$ cat src/rtl/serializer_n.sv
// Multi-lane parallel-to-serial converter: CHANNELS lanes of WIDTH-bit words shifted out in lock-step,
// with a one-word holding buffer and IDLE_WORD insertion when the source runs dry.

module serializer_n_param_chk #(
    parameter int WIDTH    = 10,
    parameter int CHANNELS = 3
) ();
    if ((WIDTH < 2) || (WIDTH > 16)) begin : g_bad_width
        $fatal(1, "serializer_n: WIDTH=%0d outside legal range 2..16", WIDTH);
    end
    if ((CHANNELS < 1) || (CHANNELS > 8)) begin : g_bad_channels
        $fatal(1, "serializer_n: CHANNELS=%0d outside legal range 1..8", CHANNELS);
    end
endmodule

module serializer_n #(
    parameter int               WIDTH     = 10,
    parameter int               CHANNELS  = 3,
    parameter int               MSB_FIRST = 0,
    parameter logic [WIDTH-1:0] IDLE_WORD = {WIDTH{1'b0}}
) (
    input  logic                      clk_i,
    input  logic                      rst_i,
    input  logic [CHANNELS*WIDTH-1:0] data_i,
    input  logic                      valid_i,
    output logic                      ready_o,
    output logic [CHANNELS-1:0]       ser_o,
    output logic                      word_start_o,
    output logic                      underrun_o
);

    localparam int                 CW       = CHANNELS * WIDTH;
    localparam int                 CNT_W    = $clog2(WIDTH);
    localparam logic [CNT_W-1:0]   CNT_LAST = CNT_W'(WIDTH - 1);
    localparam int                 OUT_BIT  = (MSB_FIRST != 0) ? (WIDTH - 1) : 0;

    // What the shifters do on the coming edge
    localparam logic [1:0] LD_SHIFT  = 2'd0;
    localparam logic [1:0] LD_HOLD   = 2'd1;
    localparam logic [1:0] LD_BYPASS = 2'd2;
    localparam logic [1:0] LD_IDLE   = 2'd3;

    serializer_n_param_chk #(.WIDTH(WIDTH), .CHANNELS(CHANNELS)) u_param_chk ();

    logic [CNT_W-1:0]                    cnt_q,        cnt_d;
    logic                                hold_valid_q, hold_valid_d;
    logic [CW-1:0]                       hold_q,       hold_d;
    logic [CHANNELS-1:0][WIDTH-1:0]      shift_q,      shift_d;
    logic                                underrun_q,   underrun_d;
    logic                                word_start_q, word_start_d;
    logic                                ready_q,      ready_d;
    logic                                boundary_s;
    logic                                xfer_s;
    logic [1:0]                          load_sel_s;

    function automatic logic [WIDTH-1:0] lane_word(input logic [CW-1:0] bus, input int lane);
        return bus[lane*WIDTH +: WIDTH];
    endfunction

    // Moves every bit one place toward the output end; the vacated bit fills with zero
    function automatic logic [WIDTH-1:0] shift_step(input logic [WIDTH-1:0] w);
        logic [WIDTH-1:0] r;
        if (MSB_FIRST != 0) begin
            r = {w[WIDTH-2:0], 1'b0};
        end else begin
            r = {1'b0, w[WIDTH-1:1]};
        end
        return r;
    endfunction

    // Boundary decode: held word has priority, then bypass, else idle insertion
    always_comb begin
        boundary_s = (cnt_q == CNT_LAST);
        xfer_s     = valid_i && ready_q;
        if (!boundary_s) begin
            load_sel_s = LD_SHIFT;
        end else if (hold_valid_q) begin
            load_sel_s = LD_HOLD;
        end else if (xfer_s) begin
            load_sel_s = LD_BYPASS;
        end else begin
            load_sel_s = LD_IDLE;
        end
    end

    // Next-state logic for counter, hold buffer, shifters and status flags
    always_comb begin
        cnt_d        = boundary_s ? {CNT_W{1'b0}} : (cnt_q + CNT_W'(1));
        hold_valid_d = hold_valid_q;
        hold_d       = hold_q;
        shift_d      = shift_q;
        underrun_d   = 1'b0;

        case (load_sel_s)
            LD_SHIFT: begin
                for (int c = 0; c < CHANNELS; c++) begin
                    shift_d[c] = shift_step(shift_q[c]);
                end
                if (xfer_s) begin
                    hold_d       = data_i;
                    hold_valid_d = 1'b1;
                end else begin
                    hold_valid_d = hold_valid_q;
                end
            end
            LD_HOLD: begin
                for (int c = 0; c < CHANNELS; c++) begin
                    shift_d[c] = lane_word(hold_q, c);
                end
                if (xfer_s) begin
                    hold_d       = data_i;
                    hold_valid_d = 1'b1;
                end else begin
                    hold_valid_d = 1'b0;
                end
            end
            LD_BYPASS: begin
                for (int c = 0; c < CHANNELS; c++) begin
                    shift_d[c] = lane_word(data_i, c);
                end
                hold_valid_d = 1'b0;
            end
            LD_IDLE: begin
                shift_d      = {CHANNELS{IDLE_WORD}};
                underrun_d   = 1'b1;
                hold_valid_d = 1'b0;
            end
            default: begin
                shift_d      = {CHANNELS{IDLE_WORD}};
                hold_valid_d = 1'b0;
            end
        endcase

        // Flags are precomputed from next state so the outputs come straight from flops
        word_start_d = (cnt_d == {CNT_W{1'b0}});
        ready_d      = !hold_valid_d || (cnt_d == CNT_LAST);
    end

    // State registers; reset discards any in-flight or held word
    always_ff @(posedge clk_i or posedge rst_i) begin
        if (rst_i) begin
            cnt_q        <= {CNT_W{1'b0}};
            hold_valid_q <= 1'b0;
            hold_q       <= {CW{1'b0}};
            shift_q      <= {CHANNELS{IDLE_WORD}};
            underrun_q   <= 1'b0;
            word_start_q <= 1'b1;
            ready_q      <= 1'b1;
        end else begin
            cnt_q        <= cnt_d;
            hold_valid_q <= hold_valid_d;
            hold_q       <= hold_d;
            shift_q      <= shift_d;
            underrun_q   <= underrun_d;
            word_start_q <= word_start_d;
            ready_q      <= ready_d;
        end
    end

    for (genvar c = 0; c < CHANNELS; c++) begin : g_ser
        assign ser_o[c] = shift_q[c][OUT_BIT];
    end

    assign ready_o      = ready_q;
    assign word_start_o = word_start_q;
    assign underrun_o   = underrun_q;

endmodule
$ cat config.mk
export PLATFORM = asap7
export DESIGN_NAME = serializer_n
export DESIGN_NICKNAME = d
export VERILOG_FILES = /design/src/rtl/serializer_n.sv
export SDC_FILE = /design/constraint.sdc
export NUM_CORES = 1
export LEC_CHECK = 0
export BUFFER_PORTS_ARGS = -buffer_cell BUFx2_ASAP7_75t_R
export CAP_MARGIN = 20
export CORE_MARGIN = 1
export CORE_UTILIZATION = 35
export CORNER = WC
export CTS_CLUSTER_DIAMETER = 20
export DETAILED_ROUTE_END_ITERATION = 7
export SYNTH_ARGS = -nofsm -noshare
export SYNTH_HDL_FRONTEND = slang
export SYNTH_HIERARCHICAL = 1
export SYNTH_MINIMUM_KEEP_SIZE = 0
export SYNTH_SLANG_ARGS = --single-unit
$ cat constraint.sdc
# times in ps, capacitances in fF
create_clock -name clk_i -period 620 [get_ports clk_i]
set_input_delay 62 -clock clk_i [delete_from_list [all_inputs] [get_ports clk_i]]
set_output_delay 62 -clock clk_i [all_outputs]
set_load 2 [all_outputs]
==> results_dict.tcl, run 1 <==
set metrics [dict create \
    status "finished, final reports clean" \
    synth.area.top_cells "DFFASRHQNx1, OA21x2, AO221x1" \
    clock_tree.htree_level_count 3 \
    via_count 3422 \
    path_class "reg -> reg" \
    maxCapViolCount 0 \
    antenna_cells 0 \
    syn_avg_cell_area_um2 0.145 \
    p_sw_mw 0.0897 \
    post-route-util_pct 43.0 \
    first_pass_iters 3 \
    die_w_um 13.9 \
    fp-row-count 43 \
    finalHoldViolCount 0 \
    grt_overflow 0 \
    cts_tree "done" \
    fin_nets 490 \
    power.internal_mw 0.233 \
    grt_max_degree 50 \
    netlist_area_um2 49.3 \
    fin_crit_ps 490 \
    first_global_vias 2969 \
    start_util_pct 35.9 \
    cts.sinks 68 \
    cts_setup_buffers 0 \
    drt_wl_total_um 904 \
    pwr-share-clk_pct 23.3 \
    syn2layout_area_growth_pct 19.9 \
    cts-root-buf "BUFx4" \
    insertion_delay_ps 91 \
    irDropWorstVdd_uv 1520 \
    hp-class "in -> reg" \
    postSynthCellCount 340 \
    worst_pin_slew_ps 266 \
    final_max_slew_viol_count 0 \
    yosys.area.top_type "DFFASRHQNx1" \
    gp_congestion 0.523 \
    wl_per_cell_um 1.65 \
    power_frac_seq_pct 38.9 \
    critPathArrivalTime_ps 551 \
    drtIter0Drc 128 \
    synth.distinct_cells 25 \
    rsz0062_at_grt "no" \
    synth_top_cell_area_share_pct 52.3 \
    netSwitchingFraction_pct 27.8 \
    clock_path_buffers 2 \
    grt.total_usage_pct 5.80 \
    cp_max_fo 49 \
    startpoint_type "flop" \
    placement.io_buffers 38 \
    layout_common_cells "BUFx2, DFFASRHQNx1, TIEHIx1, INVx1, OA21x2" \
    fin_skew_ps 6.83 \
    power_density_nw_per_um2 5470 \
    synth_seq_cells 68 \
    required_ps 681 \
    leakage_nw 546 \
    post_cts_resized 0 \
    io_pins 39 \
    dp_hpwl_um 542 \
    core_region_area_um2 137 \
    whs_ps 5.68 \
    cts_inserted_buffers 9 \
    slew-limit-headroom_pct 16.7 \
    p_comb_share_pct 37.8 \
    setup-tns-final_ps 0 \
    viasPerCell 6.26 \
    nFillCells 719 \
    ys.warnings.count 32 \
    fin_crit_sh_pct 79.0 \
    fmax_mhz 2040 \
    drtAntennaViolNets 0 \
    dieHeight_um 13.9 \
    drive_gt1_share_pct 39.9 \
    final_common_cell "BUFx2" \
    grt_pass1_wl_um 1440 \
    hold_buffers 0 \
    end_kind "flop" \
    ys_seq_area_share_pct 52.3 \
    die-area_um2 192 \
    setup_viol 0 \
    drc_errors 0 \
    clk_pin_slew_ps 31 \
]
state kept, by name (all words and copies together) (netlist names):
signal	cells
hold_q	30
shift_q	27
cnt_q	4
ser_o	3
hold_valid_q	1
ready_o	1
underrun_o	1
word_start_o	1
final timing paths:
kind | from | endpoint | cells after the start | slack, ps
worst max-delay path | ready_o$_DFF_PP1_ | shift_q[11]$_DFF_PP0_ | 5 | 130
worst min-delay path | data_i[1] | hold_q[1]$_DFFE_PP0P_ | 2 | 6
worst max register to register | ready_o$_DFF_PP1_ | shift_q[11]$_DFF_PP0_ | 5 | 130
worst min register to register | shift_q[14]$_DFF_PP0_ | shift_q[13]$_DFF_PP0_ | 2 | 94
max in group asynchronous | rst_i | shift_q[14]$_DFF_PP0_ | 3 | 432
min in group asynchronous | rst_i | hold_q[11]$_DFFE_PP0P_ | 2 | 14
cell type report:
| cell class | instances | area (µm²) | area share, % |
|---|---|---|---|
| Clock buffer | 15 | 1.82 | 3.09 |
| Sequential cell | 68 | 25.8 | 43.6 |
| Timing Repair Buffer | 68 | 4.96 | 8.39 |
| Tap cell | 86 | 2.51 | 4.25 |
| Tie cell | 68 | 2.97 | 5.04 |
| Inverter | 69 | 3.08 | 5.21 |
| Multi-Input combinational cell | 173 | 17.9 | 30.4 |
per-layer routing:
metal	routed length, µm	up-vias	GRT usage (%)
M3	429	143	10.7
M7	0	-	0
M5	31	0	2.20
M2	391	1968	13.2
M6	0	0	0
M1	-	1282	-
M4	53	29	2.61
cells in the mapped netlist:
cell type / count
DFFASRHQNx1: 68
INVx1: 68
OA21x2: 63
AO21x1: 33
AND2x2: 28
AO221x1: 27
BUFx2: 19
BUFx3: 6
NOR2x1: 6
AND3x1: 5
BUFx4f: 2
NAND2x1: 2
AO22x1: 1
AO32x1: 1
BUFx6f: 1
BUFx8: 1
INVx2: 1
MAJx2: 1
NAND2x2: 1
OA211x2: 1
OR2x2: 1
OR3x2: 1
OR4x2: 1
TIEHIx1: 1
XNOR2x2: 1
worst max-delay path, stage by stage, from the launching register on:
cell         delay [ps]
DFFASRHQNx1          95
INVx2                23
AND2x2              130
BUFx2               104
AO221x1              56
OA21x2               33
power groups by stage:
| stage | registers [mW] | logic (mW) | clock network (mW) |
|---|---|---|---|
| 3_5_place_dp | 0.128 | 0.120 | 0 |
| 2_1_floorplan | 0.127 | 0.111 | 0 |
| 5_1_grt | 0.127 | 0.129 | 0.0795 |
| 4_1_cts | 0.126 | 0.120 | 0.0762 |
| 6_report | 0.126 | 0.122 | 0.0752 |
| 3_3_place_gp | 0.128 | 0.119 | 0 |
logic make-up after synthesis:
kind of cell    share of synthesized area [%]
compound gates                           27.6
other cells                            0.0888
buf+inv                                  11.2
flops                                    52.3
xor+xnor                                0.326
simple gates                             8.20
fa+ha+maj                               0.266
stage by stage:
step	worst slack [ps]	power, mW	instance area, µm²	cells
after floorplan	139	0.238	52.2	407
after global placement	149	0.246	55.5	508
after detailed placement	143	0.248	55.5	508
after CTS	137	0.322	57.3	523
after global routing	114	0.335	59.1	547
final	130	0.323	59.1	547
(Power assumes the default switching activity.)
==> run 2, diff against run 1 <==
==> constraint.sdc (replaced) <==
# times in ps, capacitances in fF
create_clock -name clk_i -period 504 [get_ports clk_i]
set_input_delay 50.4 -clock clk_i [delete_from_list [all_inputs] [get_ports clk_i]]
set_output_delay 50.4 -clock clk_i [all_outputs]
set_load 2 [all_outputs]
==> results_dict.tcl, run 2 (synthesis results as in run 1) <==
set metrics [dict create \
    grt_pass1_wl_um 1530 \
    regMostFlops "hold_q" \
    drt_wl_total_um 936 \
    place_ws_ps 76.8 \
    path_class "reg -> reg" \
    critPathTopFamily "flip-flops" \
    setup_viol 0 \
    core_region_area_um2 137 \
    fmax_mhz 2310 \
    clk_pin_slew_ps 32 \
    cts_setup_buffers 0 \
    critPathArrivalTime_ps 495 \
    finalPower_mw 0.398 \
    final_common_cell "BUFx2" \
    first_pass_iters 4 \
    power_density_nw_per_um2 6630 \
    first_global_vias 3276 \
    end_kind "flop" \
    io_pins 39 \
    die-area_um2 192 \
    gp_congestion 0.515 \
    placement.io_buffers 38 \
    slew-limit-headroom_pct 40.0 \
    via_count 3433 \
    insertion_delay_ps 92 \
    reg.largest.list "hold_q (30), shift_q (27), cnt_q (4)" \
    grt.total_usage_pct 6.26 \
    viasPerCell 6.13 \
    grt_overflow 0 \
    worst_pin_slew_ps 192 \
    setup-tns-final_ps 0 \
    drc_errors 0 \
    wl_per_cell_um 1.67 \
    finalHoldViolCount 0 \
    cts_inserted_buffers 9 \
    irDropWorstVdd_uv 1930 \
    cts.sinks 68 \
    rsz0062_at_grt "no" \
    required_ps 566 \
    fin_nets 502 \
    max_stage_delay_ps 130 \
    antenna_cells 0 \
    clock_path_buffers 2 \
    drive_gt1_share_pct 41.6 \
    cts-root-buf "BUFx4" \
    maxCapViolCount 0 \
    dp_hpwl_um 572 \
    dieHeight_um 13.9 \
    crit_buf_inv 1 \
    fp-row-count 43 \
    leakage_nw 560 \
    dp.cells 512 \
    startpoint_type "flop" \
    drtAntennaViolNets 0 \
    fin_crit_ps 433 \
    hp-class "in -> reg" \
    cp_max_fo 31 \
    largest_register_ffs 30 \
    fin_skew_ps 6.30 \
    cp_slowest_cell "DFFASRHQNx1" \
    die_w_um 13.9 \
    fin_crit_sh_pct 85.8 \
    grt_max_degree 39 \
    drtIter0Drc 145 \
    syn2layout_area_growth_pct 21.7 \
    clock_tree.htree_level_count 3 \
    layout_common_cells "BUFx2, DFFASRHQNx1, TIEHIx1, INVx1, OA21x2" \
    worst_slack_ps 71.4 \
    start_util_pct 35.9 \
    path_cells "NAND2x1, OR4x2, BUFx2, AO21x1, OA21x2" \
    cts_tree "done" \
    final-instance-count-excl-fill 560 \
    final_max_slew_viol_count 0 \
    status "finished, final reports clean" \
]
-- run 2: cell count changes in the layout (fill, tap and decap cells not counted), sizes merged --
cell	delta
BUF	+13
-- run 2: stage by stage --
stage	instance area [µm²]	hold slack [ps]	util (%)
2_1_floorplan	52.2	65.2	-
3_3_place_gp	55.8	92.0	40.7
3_5_place_dp	55.8	92.5	40.7
4_1_cts	60.0	14.2	43.7
5_1_grt	60.0	9.27	43.7
6_report	60.0	16.4	43.7
-- run 2: power breakdown --
part / internal [mW] / total [mW] / leakage (nW) / switching (mW)
Clock: 0.0491 / 0.0909 / 30.4 / 0.0417
Sequential: 0.146 / 0.154 / 160 / 0.00848
Combinational: 0.0903 / 0.152 / 370 / 0.0615
-- run 2: repair_timing --
action	CTS	global route
gates resized for setup	0	0
endpoints found under the hold margin	35	0
setup endpoints to repair	0	0
hold buffers	32	0
-- run 2: routing by layer --
| layer | up-vias | wire (µm) | share of wire [%] | global-route usage [%] |
|---|---|---|---|---|
| M1 | 1307 | - | - | - |
| M2 | 1924 | 356 | 38 | 13.6 |
| M3 | 173 | 469 | 50 | 12.5 |
| M4 | 29 | 78 | 8.3 | 2.65 |
| M5 | 0 | 31 | 3.3 | 1.99 |
| M6 | 0 | 0 | 0 | 0 |
| M7 | - | 0 | 0 | 0 |
-- run 2: final timing paths --
kind | start | endpoint | slack (ps) | cells past startpoint
setup reg to reg | cnt_q[1]$_DFF_PP0_ | hold_q[25]$_DFFE_PP0P_ | 71 | 5
min in group asynchronous | rst_i | hold_q[10]$_DFFE_PP0P_ | 20 | 3
max in group asynchronous | rst_i | hold_q[23]$_DFFE_PP0P_ | 341 | 4
hold / removal | data_i[17] | hold_q[17]$_DFFE_PP0P_ | 16 | 3
setup / recovery | cnt_q[1]$_DFF_PP0_ | hold_q[25]$_DFFE_PP0P_ | 71 | 5
hold reg to reg | shift_q[9]$_DFF_PP0_ | shift_q[8]$_DFF_PP0_ | 95 | 2
-- run 2: worst min-delay path: cells and delay by family --
kind	cells	cell delay, ps
buffers and inverters	2	50
AOI/OAI and AO/OA	1	35
-- run 2: cell type report --
class                      count  area, µm²
timing repair buffer          80       5.89
multi-input combinational    173       17.9
inverter                      69       3.08
tie                           68       2.97
tap                           86       2.51
clock buffer                  16       1.79
fill                         716       77.3
sequential                    68       25.8
==> run 3, diff against run 2 <==
--- a/config.mk
+++ b/config.mk
@@ -6,10 +6,11 @@
 export NUM_CORES = 1
 export LEC_CHECK = 0
 export BUFFER_PORTS_ARGS = -buffer_cell BUFx2_ASAP7_75t_R
-export CAP_MARGIN = 20
+export CAP_MARGIN = 25
 export CORE_MARGIN = 1
 export CORE_UTILIZATION = 35
 export CORNER = WC
+export CTS_BUF_LIST = BUFx2_ASAP7_75t_R
 export CTS_CLUSTER_DIAMETER = 20
 export DETAILED_ROUTE_END_ITERATION = 7
 export SYNTH_ARGS = -nofsm -noshare
==> results_dict.tcl, run 3 (synthesis results as in run 1) <==
set metrics [dict create \
    critPathArrivalTime_ps 505 \
    fmax_mhz 2290 \
    slew-limit-headroom_pct 38.7 \
    cts_inserted_buffers 9 \
    leakage_nw 565 \
    hp-class "in -> async" \
    final-instance-count-excl-fill 582 \
    drtAntennaViolNets 0 \
    io_pins 39 \
    grt_max_degree 39 \
    max_stage_delay_ps 136 \
    fin_nets 524 \
    status "finished, final reports clean" \
    regMostFlops "hold_q" \
    rsz0062_at_grt "no" \
    cts_tree "done" \
    drt_wl_total_um 938 \
    drtIter0Drc 126 \
    nFillCells 728 \
    clock_tree.htree_level_count 3 \
    wirelength_m2_um 350 \
    fin_crit_sh_pct 86.8 \
    reg.largest.list "hold_q (30), shift_q (27), cnt_q (4)" \
    core_region_area_um2 137 \
    end_kind "flop" \
    cp_max_fo 31 \
    dp.cells 512 \
    die-area_um2 192 \
    finalHoldViolCount 0 \
    whs_ps 8.96 \
    finalPower_mw 0.371 \
    grt_pass1_wl_um 1520 \
    syn2layout_area_growth_pct 23.6 \
    power_density_nw_per_um2 6090 \
    m4_length_um 82 \
    drc_errors 0 \
    first_global_vias 3280 \
    use_m3_pct 12.6 \
    gp_congestion 0.515 \
    fp-row-count 43 \
    required_ps 572 \
    irDropWorstVdd_uv 1730 \
    via_count 3499 \
    dieHeight_um 13.9 \
    setup-tns-final_ps 0 \
    start_util_pct 35.9 \
    clock_path_buffers 2 \
    worst_pin_slew_ps 196 \
    drive_gt1_share_pct 44.2 \
    cts-root-buf "BUFx2" \
    grt.total_usage_pct 6.20 \
    post-route-util_pct 44.4 \
    fin_crit_ps 437 \
    final_max_slew_viol_count 0 \
    grt_overflow 0 \
    cp_slowest_cell "DFFASRHQNx1" \
    first_pass_iters 4 \
    layout_common_cells "BUFx2, DFFASRHQNx1, TIEHIx1, INVx1, OA21x2" \
    setup_viol 0 \
    grtUsagem2_pct 13.4 \
    maxCapViolCount 0 \
    antenna_cells 0 \
    largest_register_ffs 30 \
    startpoint_type "flop" \
    path_cells "NAND2x1, OR4x2, BUFx2, AO21x1, OA21x2" \
    wl_per_cell_um 1.61 \
    clk_pin_slew_ps 49 \
    gr-usage-m4_pct 2.34 \
    die_w_um 13.9 \
    final_common_cell "BUFx2" \
    busiest_layer "M2" \
    insertion_delay_ps 97 \
    cts_setup_buffers 0 \
    cts.sinks 68 \
    fin_skew_ps 9.45 \
    dp_hpwl_um 572 \
    placement.io_buffers 38 \
    path_class "reg -> reg" \
    viasPerCell 6.01 \
    m3_length_um 473 \
]
## run 3: cell count changes in the layout (fill, tap and decap cells not counted), sizes merged
cell | before | now
INV | 69 | 72
BUF | 96 | 115
## run 3: layout make-up
cell class / count / area (µm²) / area share, %
Inverter: 69 / 3.08 / 5.05
Sequential cell: 68 / 25.8 / 42.3
Clock buffer: 13 / 0.948 / 1.56
Tie cell: 68 / 2.97 / 4.88
Clock inverter: 3 / 0.175 / 0.287
Timing Repair Buffer: 102 / 7.49 / 12.3
Tap cell: 86 / 2.51 / 4.12
Multi-Input combinational cell: 173 / 17.9 / 29.5
## run 3: critical path: cells and delay by family, from the launching register on
kind / cells / cell delay [ps]
buf+inv: 1 / 102
flops: 1 / 136
simple gates: 2 / 84
compound gates: 2 / 82
## run 3: metrics by stage
| stage | cell area [µm²] | setup WS (ps) |
|---|---|---|
| detailed placement | 55.8 | 76.8 |
| global placement | 55.8 | 81.8 |
| finish | 60.9 | 66.6 |
| floorplan | 52.2 | 34.7 |
| global route | 60.9 | 48.7 |
| CTS | 59.3 | 66.4 |
## run 3: layer usage
| metal | vias to the layer above | share of wire, % |
|---|---|---|
| M1 | 1351 | - |
| M2 | 1947 | 37 |
| M3 | 176 | 50 |
| M4 | 25 | 8.7 |
| M5 | 0 | 3.3 |
| M6 | 0 | 0 |
| M7 | - | 0 |
## run 3: repair_timing
| action | CTS | global route |
|---|---|---|
| hold endpoints to repair | 67 | 22 |
| gates resized for setup | 0 | 0 |
| hold buffers | 32 | 22 |
## run 3: worst paths after layout
| kind | from | to | slack [ps] | depth (start not counted) |
|---|---|---|---|---|
| max in group asynchronous | rst_i | hold_q[21]$_DFFE_PP0P_ | 346 | 4 |
| setup / recovery | cnt_q[1]$_DFF_PP0_ | hold_q[25]$_DFFE_PP0P_ | 67 | 5 |
| min in group clk_i | data_i[7] | hold_q[7]$_DFFE_PP0P_ | 11 | 3 |
| hold / removal | rst_i | hold_q[10]$_DFFE_PP0P_ | 9 | 3 |
| hold reg to reg | shift_q[9]$_DFF_PP0_ | shift_q[8]$_DFF_PP0_ | 92 | 2 |
| setup reg to reg | cnt_q[1]$_DFF_PP0_ | hold_q[25]$_DFFE_PP0P_ | 67 | 5 |
## run 3: report_power, final
group	internal [mW]	switching, mW	total (mW)
clock network	0.0212	0.0416	0.0627
registers	0.145	0.00846	0.154
logic	0.0920	0.0619	0.154
total	0.258	0.112	0.371
